File: src/rtl/add_mul_mix_pkg.sv
`default_nettype none
// +----------------------------------------------------------------------+
// | add_mul_mix_pkg                                                      |
// | Shared mode/state enums and counter-width helper for add_mul_mix_seq |
// | Rev 1.0                                                              |
// +----------------------------------------------------------------------+
package add_mul_mix_pkg;

   typedef enum logic {
      MUL_SUM = 1'b0,
      SUM_MUL = 1'b1
   } mode_e;

   typedef enum logic [1:0] {
      IDLE = 2'd0,
      MUL0 = 2'd1,
      MUL1 = 2'd2,
      DONE = 2'd3
   } state_e;

   // Bit counter must hold values 0..W.
   function automatic int cnt_width(input int w);
      return $clog2(w + 1);
   endfunction

endpackage
`default_nettype wire

File: src/rtl/add_mul_mix_seq_if.sv
`default_nettype none
// +----------------------------------------------------------------------+
// | add_mul_mix_seq_if                                                   |
// | Operand/result handshake bundle; ovf exists with ADD_MUL_MIX_OVF_EN  |
// | Rev 1.0                                                              |
// +----------------------------------------------------------------------+
interface add_mul_mix_seq_if #(
   parameter int W = 4
);
   logic             in_valid;
   logic             in_ready;
   logic             mode;
   logic [W-1:0]     a;
   logic [W-1:0]     b;
   logic [W-1:0]     c;
   logic [W-1:0]     d;
   logic             out_valid;
   logic             out_ready;
   logic [2*W-1:0]   result;
`ifdef ADD_MUL_MIX_OVF_EN
   logic             ovf;

   modport master (
      output in_valid, mode, a, b, c, d, out_ready,
      input  in_ready, out_valid, result, ovf
   );
   modport slave (
      input  in_valid, mode, a, b, c, d, out_ready,
      output in_ready, out_valid, result, ovf
   );
`else
   modport master (
      output in_valid, mode, a, b, c, d, out_ready,
      input  in_ready, out_valid, result
   );
   modport slave (
      input  in_valid, mode, a, b, c, d, out_ready,
      output in_ready, out_valid, result
   );
`endif
endinterface
`default_nettype wire

File: src/rtl/add_mul_mix_seq_mul_step.sv
`default_nettype none
// +----------------------------------------------------------------------+
// | seq_mul_step                                                         |
// | One shift-add multiplier iteration; carry_o with ADD_MUL_MIX_OVF_EN  |
// | Rev 1.0                                                              |
// +----------------------------------------------------------------------+
module seq_mul_step #(
   parameter int W  = 4,
   parameter int CW = 3
) (
   input  logic [2*W-1:0] acc_i,
   input  logic [W-1:0]   mcand_i,
   input  logic [W-1:0]   mplr_i,
   input  logic [CW-1:0]  cnt_i,
   output logic [2*W-1:0] acc_o,
`ifdef ADD_MUL_MIX_OVF_EN
   output logic           carry_o,
`endif
   output logic [W-1:0]   mplr_o
);
   logic [2*W-1:0] w_part;

   always_comb begin
      w_part = '0;
      if (mplr_i[0]) begin
         w_part = {{W{1'b0}}, mcand_i} << cnt_i;
      end
   end

`ifdef ADD_MUL_MIX_OVF_EN
   assign {carry_o, acc_o} = {1'b0, acc_i} + {1'b0, w_part};
`else
   assign acc_o = acc_i + w_part;
`endif

   assign mplr_o = mplr_i >> 1;

endmodule
`default_nettype wire

File: src/rtl/add_mul_mix_seq.sv
`default_nettype none
// +----------------------------------------------------------------------+
// | add_mul_mix_seq                                                      |
// | Iterative (a+b)*(c+d) / a*b+c*d; ovf port with ADD_MUL_MIX_OVF_EN    |
// | Rev 1.0                                                              |
// +----------------------------------------------------------------------+
module add_mul_mix_seq
   import add_mul_mix_pkg::*;
#(
   parameter int W = 4
) (
   input  logic               clk,
   input  logic               rst,
   add_mul_mix_seq_if.slave   bus
);
   localparam int CW = cnt_width(W);

   state_e           state_q, state_d;
   mode_e            mode_q, mode_d;
   logic [W-1:0]     mcand_q, mcand_d;
   logic [W-1:0]     mplr_q, mplr_d;
   logic [W-1:0]     c_q, c_d;
   logic [W-1:0]     d_q, d_d;
   logic [2*W-1:0]   acc_q, acc_d;
   logic [CW-1:0]    cnt_q, cnt_d;

   logic [2*W-1:0]   w_acc_nxt;
   logic [W-1:0]     w_mplr_nxt;
   logic [W-1:0]     w_sab;
   logic [W-1:0]     w_scd;
   logic             w_last;

`ifdef ADD_MUL_MIX_OVF_EN
   logic             ovf_q, ovf_d;
   logic             w_carry;
   logic             w_cab;
   logic             w_ccd;

   assign {w_cab, w_sab} = {1'b0, bus.a} + {1'b0, bus.b};
   assign {w_ccd, w_scd} = {1'b0, bus.c} + {1'b0, bus.d};
`else
   // Sums wrap at W bits; the carry is intentionally dropped.
   assign w_sab = bus.a + bus.b;
   assign w_scd = bus.c + bus.d;
`endif

   seq_mul_step #(
      .W  (W),
      .CW (CW)
   ) u_step (
      .acc_i   (acc_q),
      .mcand_i (mcand_q),
      .mplr_i  (mplr_q),
      .cnt_i   (cnt_q),
      .acc_o   (w_acc_nxt),
`ifdef ADD_MUL_MIX_OVF_EN
      .carry_o (w_carry),
`endif
      .mplr_o  (w_mplr_nxt)
   );

   assign w_last = (cnt_q == CW'(W - 1));

   always_ff @(posedge clk or posedge rst) begin
      if (rst) begin
         state_q <= IDLE;
         mode_q  <= MUL_SUM;
         mcand_q <= '0;
         mplr_q  <= '0;
         c_q     <= '0;
         d_q     <= '0;
         acc_q   <= '0;
         cnt_q   <= '0;
`ifdef ADD_MUL_MIX_OVF_EN
         ovf_q   <= 1'b0;
`endif
      end else begin
         state_q <= state_d;
         mode_q  <= mode_d;
         mcand_q <= mcand_d;
         mplr_q  <= mplr_d;
         c_q     <= c_d;
         d_q     <= d_d;
         acc_q   <= acc_d;
         cnt_q   <= cnt_d;
`ifdef ADD_MUL_MIX_OVF_EN
         ovf_q   <= ovf_d;
`endif
      end
   end

   always_comb begin
      state_d = state_q;
      mode_d  = mode_q;
      mcand_d = mcand_q;
      mplr_d  = mplr_q;
      c_d     = c_q;
      d_d     = d_q;
      acc_d   = acc_q;
      cnt_d   = cnt_q;
`ifdef ADD_MUL_MIX_OVF_EN
      ovf_d   = ovf_q;
`endif
      case (state_q)
         IDLE: begin
            if (bus.in_valid) begin
               mode_d = mode_e'(bus.mode);
               c_d    = bus.c;
               d_d    = bus.d;
               acc_d  = '0;
               cnt_d  = '0;
               if (bus.mode == SUM_MUL) begin
                  mcand_d = bus.a;
                  mplr_d  = bus.b;
               end else begin
                  mcand_d = w_sab;
                  mplr_d  = w_scd;
               end
`ifdef ADD_MUL_MIX_OVF_EN
               ovf_d = (bus.mode == MUL_SUM) && (w_cab || w_ccd);
`endif
               state_d = MUL0;
            end
         end
         MUL0: begin
            acc_d  = w_acc_nxt;
            mplr_d = w_mplr_nxt;
            cnt_d  = cnt_q + CW'(1);
            if (w_last) begin
               if (mode_q == SUM_MUL) begin
                  mcand_d = c_q;
                  mplr_d  = d_q;
                  cnt_d   = '0;
                  state_d = MUL1;
               end else begin
                  state_d = DONE;
               end
            end
         end
         MUL1: begin
            acc_d  = w_acc_nxt;
            mplr_d = w_mplr_nxt;
            cnt_d  = cnt_q + CW'(1);
`ifdef ADD_MUL_MIX_OVF_EN
            ovf_d  = ovf_q | w_carry;
`endif
            if (w_last) begin
               state_d = DONE;
            end
         end
         DONE: begin
            if (bus.out_ready) begin
               state_d = IDLE;
            end
         end
         default: state_d = IDLE;
      endcase
   end

   assign bus.in_ready  = (state_q == IDLE);
   assign bus.out_valid = (state_q == DONE);
   assign bus.result    = (state_q == DONE) ? acc_q : '0;
`ifdef ADD_MUL_MIX_OVF_EN
   assign bus.ovf       = (state_q == DONE) && ovf_q;
`endif

endmodule
`default_nettype wire

File: src/flat_wrapper.sv
// flat-port wrapper written by rule: the top's interface ports become plain ports
module add_mul_mix_seq_flat import add_mul_mix_pkg::*;
#(
   parameter int W = 4
)
  (clk, rst, bus_in_valid, bus_mode, bus_a, bus_b, bus_c, bus_d, bus_out_ready, bus_in_ready, bus_out_valid, bus_result);
  add_mul_mix_seq_if #(.W(W)) bus_i ();
  input  logic clk;
  input  logic rst;
  input wire logic [$bits(bus_i.in_valid)-1:0] bus_in_valid;
  input wire logic [$bits(bus_i.mode)-1:0] bus_mode;
  input wire logic [$bits(bus_i.a)-1:0] bus_a;
  input wire logic [$bits(bus_i.b)-1:0] bus_b;
  input wire logic [$bits(bus_i.c)-1:0] bus_c;
  input wire logic [$bits(bus_i.d)-1:0] bus_d;
  input wire logic [$bits(bus_i.out_ready)-1:0] bus_out_ready;
  output wire logic [$bits(bus_i.in_ready)-1:0] bus_in_ready;
  output wire logic [$bits(bus_i.out_valid)-1:0] bus_out_valid;
  output wire logic [$bits(bus_i.result)-1:0] bus_result;
  assign bus_i.in_valid = bus_in_valid;
  assign bus_i.mode = bus_mode;
  assign bus_i.a = bus_a;
  assign bus_i.b = bus_b;
  assign bus_i.c = bus_c;
  assign bus_i.d = bus_d;
  assign bus_i.out_ready = bus_out_ready;
  assign bus_in_ready = bus_i.in_ready;
  assign bus_out_valid = bus_i.out_valid;
  assign bus_result = bus_i.result;
  add_mul_mix_seq #(.W(W)) u_core (.clk(clk), .rst(rst), .bus(bus_i));
endmodule
File: config.mk
export PLATFORM = asap7
export DESIGN_NAME = add_mul_mix_seq_flat
export DESIGN_NICKNAME = d
export VERILOG_FILES = /design/src/rtl/add_mul_mix_pkg.sv /design/src/rtl/add_mul_mix_seq_if.sv /design/src/rtl/add_mul_mix_seq_mul_step.sv /design/src/rtl/add_mul_mix_seq.sv /design/src/flat_wrapper.sv
export SDC_FILE = /design/constraint.sdc
export NUM_CORES = 1
export LEC_CHECK = 0
export BUFFER_PORTS_ARGS = -buffer_cell BUFx2_ASAP7_75t_R
export CAP_MARGIN = 40
export CORE_MARGIN = 1.2
export CORE_UTILIZATION = 64
export CORNER = BC
export DETAILED_ROUTE_END_ITERATION = 16
export GPL_TIMING_DRIVEN = 0
export HOLD_SLACK_MARGIN = 5.0
export PLACE_DENSITY = 0.87
export RECOVER_POWER = 50
export SYNTH_ARGS = -nofsm -noshare
export SYNTH_HDL_FRONTEND = slang
export SYNTH_SLANG_ARGS = --single-unit
File: constraint.sdc
# times in ps, capacitances in fF
create_clock -name clk -period 785 [get_ports clk]
set_clock_uncertainty 10 [all_clocks]
set_input_delay 157 -clock clk [delete_from_list [all_inputs] [get_ports clk]]
set_output_delay 157 -clock clk [all_outputs]
set_load 10 [all_outputs]
After elaboration in Yosys (flattened, before gate mapping)
Index checks and enable logic that the tools add are counted.
{"block": "op_classes", "n_addsub": 4, "eq_ne": 9, "n_shift": 1, "muxes": 24, "n_reduce_logical": 10}
{"op": "$mux W4", "n": 8}
{"op": "$mux W8", "n": 3}
{"op": "$pmux W8 S2", "n": 1}
{"op": "$pmux W4 S3", "n": 1}
{"op": "$mux W3", "n": 3}
{"op": "$pmux W3 S3", "n": 1}
{"op": "$add A4 B4 Y4", "n": 2}
{"op": "$add A8 B8 Y8", "n": 1}
{"op": "$mux W2", "n": 4}
{"op": "$pmux W2 S4", "n": 1}
{"op": "$pmux W4 S2", "n": 1}
{"op": "$reduce_and A4 Y1", "n": 2}
{"op": "$shl A4 B3 Y8", "n": 1}
{"op": "$ne A2 B1 Y1 const B", "n": 3}
{"op": "$reduce_and A2 Y1", "n": 3}
{"op": "$eq A2 B2 Y1 const B", "n": 2}
{"op": "$ne A2 B2 Y1 const B", "n": 2}
{"op": "$reduce_bool A2 Y1", "n": 2}
{"op": "$add A3 B1 Y3 const B", "n": 1}
{"op": "$eq A3 B2 Y1 const B", "n": 1}
{"op": "$reduce_bool A3 Y1", "n": 1}
{"op": "$eq A2 B1 Y1 const B", "n": 1}
{"op": "$logic_not A2 Y1", "n": 1}
{"op": "$reduce_or A2 Y1", "n": 1}
{"op": "$mux W1", "n": 1}
{"block": "word_totals", "regBits": 30, "in_bits": 21, "output_inout_bits": 10, "elab_cells": 56}

Depth between registers and ports, before layout
Gate-level depths: netlist of run 1.
{"block": "logic_depth", "ltp_word": 4, "depth_mapped": 13, "depth_no_buf": 12}

By module
Synthesis of run 1 repeated with hierarchy kept, for this count alone.
{"block": "hier_totals", "hier_cells": 297, "hier_area_um2": 37.689}
{"module": "add_mul_mix_seq", "n_inst": 1, "cells_each": 210, "area_per_inst_um2": 28.504, "seq_area_each_um2": 11.372}
{"module": "seq_mul_step", "n_inst": 1, "cells_each": 87, "area_per_inst_um2": 9.185, "seq_area_each_um2": 0.000}

Worst setup path after synthesis of run 1
No wires, ideal clock.
{"block": "synth_timing", "kind": "input port to flip-flop", "from": "input bus_d[0]", "to": "register u_core.mplr_q[3]", "setup_time_ps": 15.2, "arrival_time_ps": 313.1, "slack_ps": 446.7, "path_stages": 8, "path_buffers": 0, "cell_sequence": "AND2x2 -> FAx1 -> FAx1 -> XOR2x2 -> XNOR2x2 -> OA21x2 -> OA211x2 -> AOI21x1"}
{"block": "synth_via", "elab_chain_cells": 4}
{"item": "from (decl)", "line_no": "flat_wrapper.sv:15", "text": "input wire logic [$bits(bus_i.d)-1:0] bus_d;"}
{"item": "$add A4 B4 Y4", "line_no": "add_mul_mix_seq.sv:44", "text": "assign w_scd = bus.c + bus.d;"}
{"item": "$mux W4", "line_no": "add_mul_mix_seq.sv:112", "text": "if (bus.mode == SUM_MUL) begin"}
{"item": "$mux W4", "line_no": "add_mul_mix_seq.sv:106", "text": "if (bus.in_valid) begin"}
{"item": "$pmux W4 S3", "line_no": "add_mul_mix_seq.sv:104", "text": "case (state_q)"}
{"item": "to (signal assigned)", "line_no": "add_mul_mix_seq.sv:81", "text": "mplr_q <= mplr_d;"}
{"item": "to (decl)", "line_no": "add_mul_mix_seq.sv:21", "text": "logic [W-1:0] mplr_q, mplr_d;"}
Every way passes these cells. The select of a mux whose other input is x is not followed.
A chain may end at the register's enable or synchronous reset.

Worst setup path after layout of run 1
{"block": "layout_timing", "from": "register u_core.state_q[1]", "to": "output bus_result[0]"}
{"block": "layout_via", "elab_chain_cells": 2}
{"item": "from (decl)", "line_no": "add_mul_mix_seq.sv:18", "text": "state_e state_q, state_d;"}
{"item": "from (signal assigned)", "line_no": "add_mul_mix_seq.sv:78", "text": "state_q <= state_d;"}
{"item": "$eq A2 B2 Y1", "line_no": "add_mul_mix_seq.sv:162", "text": "assign bus.result = (state_q == DONE) ? acc_q : '0;"}
{"item": "$mux W8", "line_no": "add_mul_mix_seq.sv:162"}
{"item": "to (decl)", "line_no": "flat_wrapper.sv:19", "text": "output wire logic [$bits(bus_i.result)-1:0] bus_result;"}
Every way passes these cells.

==> run metrics, run 1 <==
crit start category=flop; fraction of registers with async set/reset=100%; CTS clk-pin slew, worst paths=21 ps; Layout Area Growth over Synthesis=15.2%; worst IR drop on VDD=2330 µV; Routability Congestion=0.564; number of filler cells placed in the layout=303; data required time of the worst path=618 ps; clock network latency to the later pin of the worst-skew pair=36 ps; Yosys top cell by area=DFFASRHQNx1; Routed Wire Length=732 µm; effective utilization at floorplan=67.3%; number of clock buffers inserted by TritonCTS=5; sequential standard cell area=11.4 µm²; largest net degree at the start of global routing=19; final period utilization=47.5%; Worst Tran Pin Value=84.2 ps; most used standard cells in the synthesized netlist=DFFASRHQNx1 (30), NAND2x1 (29), AO21x1 (27); power density over cell area=12600 nW/µm²; worst hold margin=29.7 ps; post-layout utilization of the core=77.5%; Die X=10.0 µm; maximum frequency from static timing analysis=2.68 GHz; leftover overflow at the end of global routing=0; leading cell type by number of instances after synthesis=DFFASRHQNx1; height of the die=10.0 µm; Max Buffers Root-to-Sink=2; hold buffers post-CTS=0; status=finished clean; leading register cell type out of synthesis=DFFASRHQNx1; detailed-routing iteration count for the pre-antenna-repair pass=2; global-route wire length before repair=1200 µm; time the worst path needs with I/O delays and setup=373 ps; DR WL/cell=1.83 µm; Vias=2835; number of endpoints failing setup at the final stage=0; area taken by multi-input logic gates=23.2 µm²; crit path kind=reg2out; uppermost metal layer occupied by signal nets=M5; routed vias/inst=7.07; CP max-delay cell=DFFASRHQNx1; combined global-route utilization of all metal layers=9.19%; sequential fraction of the synthesis area=30.6%; post-synthesis register bit count=30; cells after synthesis=281; vias in the first global route=2637; yosys synthesis warning count=1; final antenna-violating net count=0; Slew HR=73.7%; row cnt=27; DRT iter0 DRCs=55; antenna diode count=0; signal arrival time at the worst endpoint=206 ps; M2 wire length=240 µm; Boundary Pins=31; length of routed M4 wiring=75 µm; total negative slack for setup checks=0 ps; HPWL reported at the end of detailed placement=586 µm; Static Leakage=23.4 nW; hold crit path type=reg2reg; Clk Tree Root Cell=BUFx2; Avg Synthesized Cell Area=0.132 µm²; maximum cell stage delay along the critical path=45 ps; buffers added on ports=30; DRC errors left=0; final slew viol count=0; CTS Sinks=30; count of unique library cells instantiated by Yosys=45; net count reported at finish=375; final total power=540 µW; critical path's most frequent cell=BUFx2; post-synthesis cell area=37.1 µm²; wire length on M3=398 µm; CTS resizes=0; setup repair after global routing missed its margin=no; area inside the core boundary=55.1 µm²; MaxCap Viol Count=0; fraction of layout cells with a size suffix above 1=38.9%; area enclosed by the die boundary=100 µm²; post-synth top area share=30.6%; Worst setup EP type=primary output; CTS tree=built; ordered cell list for the critical path=BUFx2 > OR2x2 > INVx1 > AND2x2 > BUFx2; worst-path maximum fanout=10; final hold violation count=0; cells taking the most area after synthesis=DFFASRHQNx1 (31%), NAND2x1 (6.8%), AO21x1 (6.4%); depth of the CTS H-tree=2; # Post-CTS Setup Buffers=0
## sequential cells by signal, indices dropped and copies added (netlist names)
| register | flops |
|---|---|
| u_core.acc_q | 8 |
| u_core.c_q | 4 |
| u_core.cnt_q | 3 |
| u_core.d_q | 4 |
| u_core.mcand_q | 4 |
| u_core.mode_q | 1 |
| u_core.mplr_q | 4 |
| u_core.state_q | 2 |
## logic make-up (layout without fill, tap and decap cells)
family | Yosys count | after routing | synth area share, %
simple gates | 99 | 99 | 24.8
compound gates | 93 | 93 | 29.2
buf+inv | 40 | 77 | 6.84
flops | 30 | 30 | 30.6
xor+xnor | 10 | 10 | 4.40
fa+ha+maj | 8 | 8 | 4.01
other cells | 1 | 30 | 0.118
## layout by cell type, fill, tap and decap left out, drive strengths merged, types with 7 or more instances in the layout
cell type	count
BUF	50
DFFASRHQN	30
TIEHI	30
NAND2	29
AO21	28
INV	27
AND2	26
OA21	17
OA211	11
AND3	10
OAI21	9
OR3	9
NOR2	9
XNOR2	8
AOI21	7
## critical path: cells and delay by family, from the launching register on
family	cells	cell delay [ps]
simple gates	2	47
flops	1	45
buf+inv	3	74
## cell type report
cell class	count	share of cell area (%)
multi-input combinational	210	54.2
inverter	27	3.07
clock buffer	6	1.26
timing repair buffer	31	5.29
sequential	30	26.6
tap	54	3.68
tie	30	3.07
buffer	13	2.83
## metrics by stage
stage,cells,setup WS (ps),area [µm²]
2_1_floorplan,310,447,38.4
3_3_place_gp,394,426,42.1
3_5_place_dp,395,423,42.4
4_1_cts,401,411,42.9
5_1_grt,401,404,42.7
6_report,401,412,42.7
## report_power, final
group / switching (mW) / internal [mW] / total (mW)
registers: 0.0248 / 0.0999 / 0.125
clock network: 0.0191 / 0.0143 / 0.0334
logic: 0.208 / 0.174 / 0.382
## path summary, 6_finish.rpt
| kind | slack [ps] | cells after the start | end | start |
|---|---|---|---|---|
| min in group asynchronous | 124 | 2 | u_core.c_q[3] | rst |
| min reg2reg | 30 | 1 | u_core.acc_q[1] | u_core.acc_q[1] |
| max in group asynchronous | 575 | 3 | u_core.acc_q[6] | rst |
| max | 412 | 5 | bus_result[0] | u_core.state_q[1] |
| max reg2reg | 430 | 13 | u_core.acc_q[6] | u_core.cnt_q[0] |
| min | 30 | 1 | u_core.acc_q[1] | u_core.acc_q[1] |
## per-layer routing
| metal | up-vias | track usage, % |
|---|---|---|
| M1 | 1068 | - |
| M2 | 1565 | 19.1 |
| M3 | 185 | 20.3 |
| M4 | 17 | 2.80 |
| M5 | 0 | 2.02 |
| M6 | 0 | 0 |
| M7 | - | 0 |
(Power assumes the default switching activity.)
==> inputs of run 2 (changes only) <==
ABC_AREA = 1   (was unset)
CORE_UTILIZATION = 59   (was 64)
PLACE_DENSITY = 0.82   (was 0.87)
clock period = 370 ps   (was 785 ps; I/O delays follow)
==> run 2 against run 1 <==
Net effect:
- critical path type is now reg2reg
- sequential share of layout area rose by 0.073 points
- non-clock buffer count fell by 7
- largest power group unchanged
- first-iteration DRC count rose by 58%
- cell count rose by 1.7%
==> run metrics, run 2 <==
number of endpoints failing setup at the final stage=0; power density over cell area=26300 nW/µm²; wire length on M3=323 µm; worst-path maximum fanout=10; Post-DP Area=41.9 µm²; cells taking the most area after synthesis=DFFASRHQNx1 (31%), NOR2x1 (8.4%), AO21x1 (7.9%); leading register cell type out of synthesis=DFFASRHQNx1; CTS clk-pin slew, worst paths=23 ps; combined global-route utilization of all metal layers=7.96%; signal arrival time at the worst endpoint=311 ps; vias in the first global route=2458; finished layout cell area=42.6 µm²; depth of the CTS H-tree=2; final slew viol count=0; routed vias/inst=6.45; Vias=2630; CTS resizes=0; leading cell type by number of instances after synthesis=INVx1; Die X=10.3 µm; post-synth top area share=31.1%; crit start category=flop; Clk Tree Root Cell=BUFx2; Slew HR=76.3%; detailed-routing iteration count for the pre-antenna-repair pass=4; time the worst path needs with I/O delays and setup=285 ps; setup repair after global routing missed its margin=no; area inside the core boundary=59.2 µm²; status=finished clean; count of unique library cells instantiated by Yosys=39; maximum frequency from static timing analysis=3.50 GHz; clock network latency to the later pin of the worst-skew pair=38 ps; max reg flops=8; Worst setup EP type=flop; hold buffers post-CTS=0; uppermost metal layer occupied by signal nets=M5; Layout Area Growth over Synthesis=16.5%; largest net degree at the start of global routing=20; buffers added on ports=30; post-synthesis register bit count=30; height of the die=10.3 µm; worst IR drop on VDD=6630 µV; yosys synthesis warning count=1; total negative slack for setup checks=0 ps; cell total after placement=400; commonest cells after routing, fill and taps aside=BUFx2 (39), INVx1 (37), NOR2x1 (35); cells after synthesis=284; length of routed M4 wiring=57 µm; Avg Synthesized Cell Area=0.129 µm²; DRC errors left=0; post-synthesis cell area=36.6 µm²; Static Leakage=22.0 nW; most flop-heavy register=u_core.acc_q; sequential fraction of the synthesis area=31.1%; net count reported at finish=378; CTS tree=built; Worst Tran Pin Value=75.8 ps; HPWL reported at the end of detailed placement=553 µm; CTS Sinks=30; DR WL/cell=1.63 µm; data required time of the worst path=396 ps; crit path kind=reg2reg; fraction of layout cells with a size suffix above 1=28.7%; number of clock buffers inserted by TritonCTS=5; Yosys top cell by area=DFFASRHQNx1; row cnt=28; Boundary Pins=31; Routed Wire Length=667 µm; count of placed standard cells in the final layout, fillers left out=408; hold crit path type=reg2reg; leftover overflow at the end of global routing=0; # Post-CTS Setup Buffers=0; M2 wire length=258 µm; global-route wire length before repair=1110 µm; post-layout utilization of the core=72.0%; effective utilization at floorplan=61.8%; Routability Congestion=0.552; fraction of registers with async set/reset=100%; final period utilization=77.1%; DRT iter0 DRCs=87; Max Buffers Root-to-Sink=2; area enclosed by the die boundary=106 µm²; antenna diode count=0; MaxCap Viol Count=0; final antenna-violating net count=0; most frequent standard cell in the layout excluding fill and tap cells=BUFx2; worst hold margin=28.3 ps; most used standard cells in the synthesized netlist=INVx1 (37), NOR2x1 (35), AO21x1 (33); final hold violation count=0
## run 2: changes by cell type after synthesis, sizes merged, moves of 8 or more
cell,delta
OA21,-13
OR3,-9
NOR2,+34
INV,+20
AND2,-8
## run 2: worst max-delay path, stage by stage, from the launching register on
cell	delay, ps
DFFASRHQNx1	51
BUFx12f	20
INVx8	8
NOR2x1	12
OAI21x1	16
NOR2x1	15
FAx1	24
INVx1	17
FAx1	26
INVx1	14
NAND2x1	16
AOI21x1	11
XOR2x1	18
AO22x2	19
## run 2: final timing paths
check / from / end / slack (ps) / depth (start not counted)
setup reg to reg: u_core.cnt_q[0] / u_core.acc_q[5] / 85 / 13
setup / recovery: u_core.cnt_q[0] / u_core.acc_q[5] / 85 / 13
hold reg to reg: u_core.acc_q[1] / u_core.acc_q[1] / 28 / 1
min in group asynchronous: rst / u_core.acc_q[6] / 37 / 2
max in group asynchronous: rst / u_core.c_q[1] / 248 / 3
hold / removal: u_core.acc_q[1] / u_core.acc_q[1] / 28 / 1
## run 2: cell families (layout without fill, tap and decap cells)
family          Yosys count  after routing  synth area share [%]
simple gates             98             98                  26.6
flops                    30             30                  31.1
compound gates           87             87                  26.4
fa+ha+maj                 6              6                  3.35
buf+inv                  53             92                  8.37
xor+xnor                  9              9                  4.06
other cells               1             30                 0.120
## run 2: where the power goes
group | total (mW) | internal [mW] | switching, mW
Sequential | 0.279 | 0.208 | 0.0715
Combinational | 0.745 | 0.301 | 0.444
Clock | 0.0962 | 0.0501 | 0.0461
Total | 1.12 | 0.559 | 0.562
## run 2: through the flow
stage,setup slack [ps],power (mW)
global placement,91.5,1.02
floorplan,104,0.946
global route,74.7,1.16
CTS,84.8,1.12
detailed placement,88.6,1.03
finish,84.6,1.12
## run 2: final cells by class
| class | instances | area [µm²] |
|---|---|---|
| Multi-Input combinational cell | 200 | 22.1 |
| Fill cell | 308 | 16.6 |
| Sequential cell | 30 | 11.4 |
| Inverter | 47 | 2.35 |
| Timing Repair Buffer | 31 | 2.26 |
| Tap cell | 56 | 1.63 |
| Tie cell | 30 | 1.31 |
| Clock buffer | 7 | 0.773 |
| Buffer | 6 | 0.714 |
| Clock inverter | 1 | 0.0875 |
## run 2: layer usage
layer  GRT usage, %  up-vias
M7                0        -
M6                0        0
M5             2.93        0
M4             2.05       32
M3             15.6      142
M2             18.2     1444
M1                -     1012
==> inputs of run 3 (changes only) <==
clock period = 266 ps   (was 370 ps; I/O delays follow)
==> run 3 against run 2 <==
Net effect:
- the flow now finishes with violations (setup timing)
- sequential cell count unchanged
- design area increased by 4.0%
- critical path type unchanged
- total power increased by 46%
- sequential share of layout area decreased by 1.0 points
- die area unchanged
- utilization increased by 2.9 points
==> run metrics, run 3 (synthesized netlist as in run 2, its figures left out) <==
status=complete, but fails checks; failing checks=setup timing; Routability Congestion=0.590; clock network latency to the later pin of the worst-skew pair=38 ps; internal reg-to-reg setup slack=-4 ps; Worst Tran Pin Value=94.1 ps; area inside the core boundary=59.2 µm²; M2 wire length=261 µm; internal power summed over all cells=832 µW; time the worst path needs with I/O delays and setup=270 ps; HPWL reported at the end of detailed placement=551 µm; number of clock buffers inserted by TritonCTS=5; final hold violation count=0; antenna diode count=0; area taken by multi-input logic gates=22.4 µm²; count of placed standard cells in the final layout, fillers left out=424; max reg flops=8; most frequent standard cell in the layout excluding fill and tap cells=BUFx2; Max Buffers Root-to-Sink=2; cell total after placement=400; global-route wire length before repair=1130 µm; net count reported at finish=394; DRC errors left=0; length of routed M4 wiring=66 µm; end point of the most critical hold path=u_core.d_q[2]; number of filler cells placed in the layout=341; post-layout utilization of the core=74.9%; worst hold margin=17.0 ps; pre-CTS setup slack=-14.7 ps; share of total power consumed by net switching=49.2%; row cnt=28; Boundary Pins=31; number of endpoints failing setup at the final stage=2; wire length on M3=338 µm; Clk network pwr share=8.2%; detailed-routing iteration count for the pre-antenna-repair pass=4; Psw=807 µW; total negative slack for setup checks=-4.43 ps; fraction of layout cells with a size suffix above 1=32.9%; Die X=10.3 µm; signal arrival time at the worst endpoint=284 ps; commonest cells after routing, fill and taps aside=BUFx2 (39), INVx1 (37), NOR2x1 (33), AO21x1 (33); endpoint of the lowest-slack register-to-register path=u_core.acc_q[6]; effective utilization at floorplan=61.8%; leftover overflow at the end of global routing=0; Vias=2716; Layout Area Growth over Synthesis=21.1%; depth of the most critical reg-to-reg path=13; final antenna-violating net count=0; power density over cell area=37000 nW/µm²; maximum cell stage delay along the critical path=45 ps; Post-DP Area=41.9 µm²; final slew viol count=0; DRT iter0 DRCs=41; depth of the CTS H-tree=2; crit path kind=reg2reg; r2r startpoint=u_core.cnt_q[0]; CTS tree=built; CTS clk-pin slew, worst paths=24 ps; launch instance of the worst min-delay path=bus_d[2]; Static Leakage=23.7 nW; maximum frequency from static timing analysis=3.70 GHz; combined global-route utilization of all metal layers=8.10%; most flop-heavy register=u_core.acc_q; worst IR drop on VDD=8860 µV; CP max-delay cell=DFFASRHQNx1; CTS Sinks=30; ordered cell list for the critical path=BUFx12 > NAND2x2 > OR4x1 > NOR2x1 > FAx1 > INVx1 > BUFx3 > NAND2x1 > AO21x1 > AOI21x1 > AOI21x1 > XNOR2x1 > OAI21x1; setup repair after global routing missed its margin=yes; vias in the first global route=2530; hold crit path type=in2reg; sequential share of power=23.4%; worst-path maximum fanout=4; DR WL/cell=1.63 µm; Worst setup EP type=flop; height of the die=10.3 µm; buffers added on ports=30; data required time of the worst path=280 ps; Combinational Power Share=68.5%; area enclosed by the die boundary=106 µm²; final period utilization=102%; routed vias/inst=6.41; least setup slack across all paths after layout=-4.26 ps; MaxCap Viol Count=0; largest net degree at the start of global routing=17; Routed Wire Length=693 µm; final total power=1.64 mW; crit start category=flop; finished layout cell area=44.3 µm²; critical path's most frequent cell=AOI21x1; Slew HR=70.6%; Min-Delay Path Depth=2; Clk Tree Root Cell=BUFx2; hold buffers post-CTS=0; sequential standard cell area=11.4 µm²
[run 3: timing repair]
item,CTS,global route
pin swaps,6,9
setup buffers,11,5
endpoints found under the setup margin,4,5
gates resized for setup,4,2
[run 3: cell type report]
cell class | instances | share of cell area, %
multi-input cells | 200 | 50.6
clock inverters | 1 | 0.197
repair buffers | 47 | 8.32
well taps | 56 | 3.68
plain buffers | 6 | 1.55
tie cells | 30 | 2.96
clock buffers | 7 | 1.74
inverters | 47 | 5.30
flip-flops and latches | 30 | 25.7
[run 3: worst max path at each step]
stage / start / end / slack [ps] / depth (start not counted)
2_1_floorplan: u_core.cnt_q[0] / u_core.acc_q[5] / 0.7 / 13
3_3_place_gp: u_core.cnt_q[0] / u_core.acc_q[5] / -13 / 13
3_5_place_dp: u_core.cnt_q[0] / u_core.acc_q[5] / -15 / 13
4_1_cts: u_core.cnt_q[0] / u_core.acc_q[6] / -5 / 13
5_1_grt: u_core.cnt_q[0] / u_core.acc_q[6] / -14 / 13
6_report: u_core.cnt_q[0] / u_core.acc_q[6] / -4 / 13
[run 3: worst max-delay path: cells and delay by family (launching register included)]
kind,cells,cell delay [ps]
flops,1,45
fa+ha+maj,1,19
buf+inv,3,55
xor+xnor,1,17
compound gates,4,52
simple gates,4,55
[run 3: per-layer routing]
metal / vias up / GRT usage (%) / share of wire (%)
M7: - / 0 / 0
M6: 0 / 0 / 0
M5: 0 / 2.74 / 3.9
M4: 25 / 1.97 / 9.5
M3: 178 / 15.9 / 49
M2: 1470 / 18.7 / 38
M1: 1043 / - / -
[run 3: power by group through the flow]
stage / Combinational, mW / Clock [mW] / Sequential (mW)
after floorplan: 0.934 / 0 / 0.382
after CTS: 1.09 / 0.136 / 0.385
after global placement: 1.02 / 0 / 0.392
after detailed placement: 1.03 / 0 / 0.394
final: 1.12 / 0.134 / 0.383
after global routing: 1.17 / 0.141 / 0.389
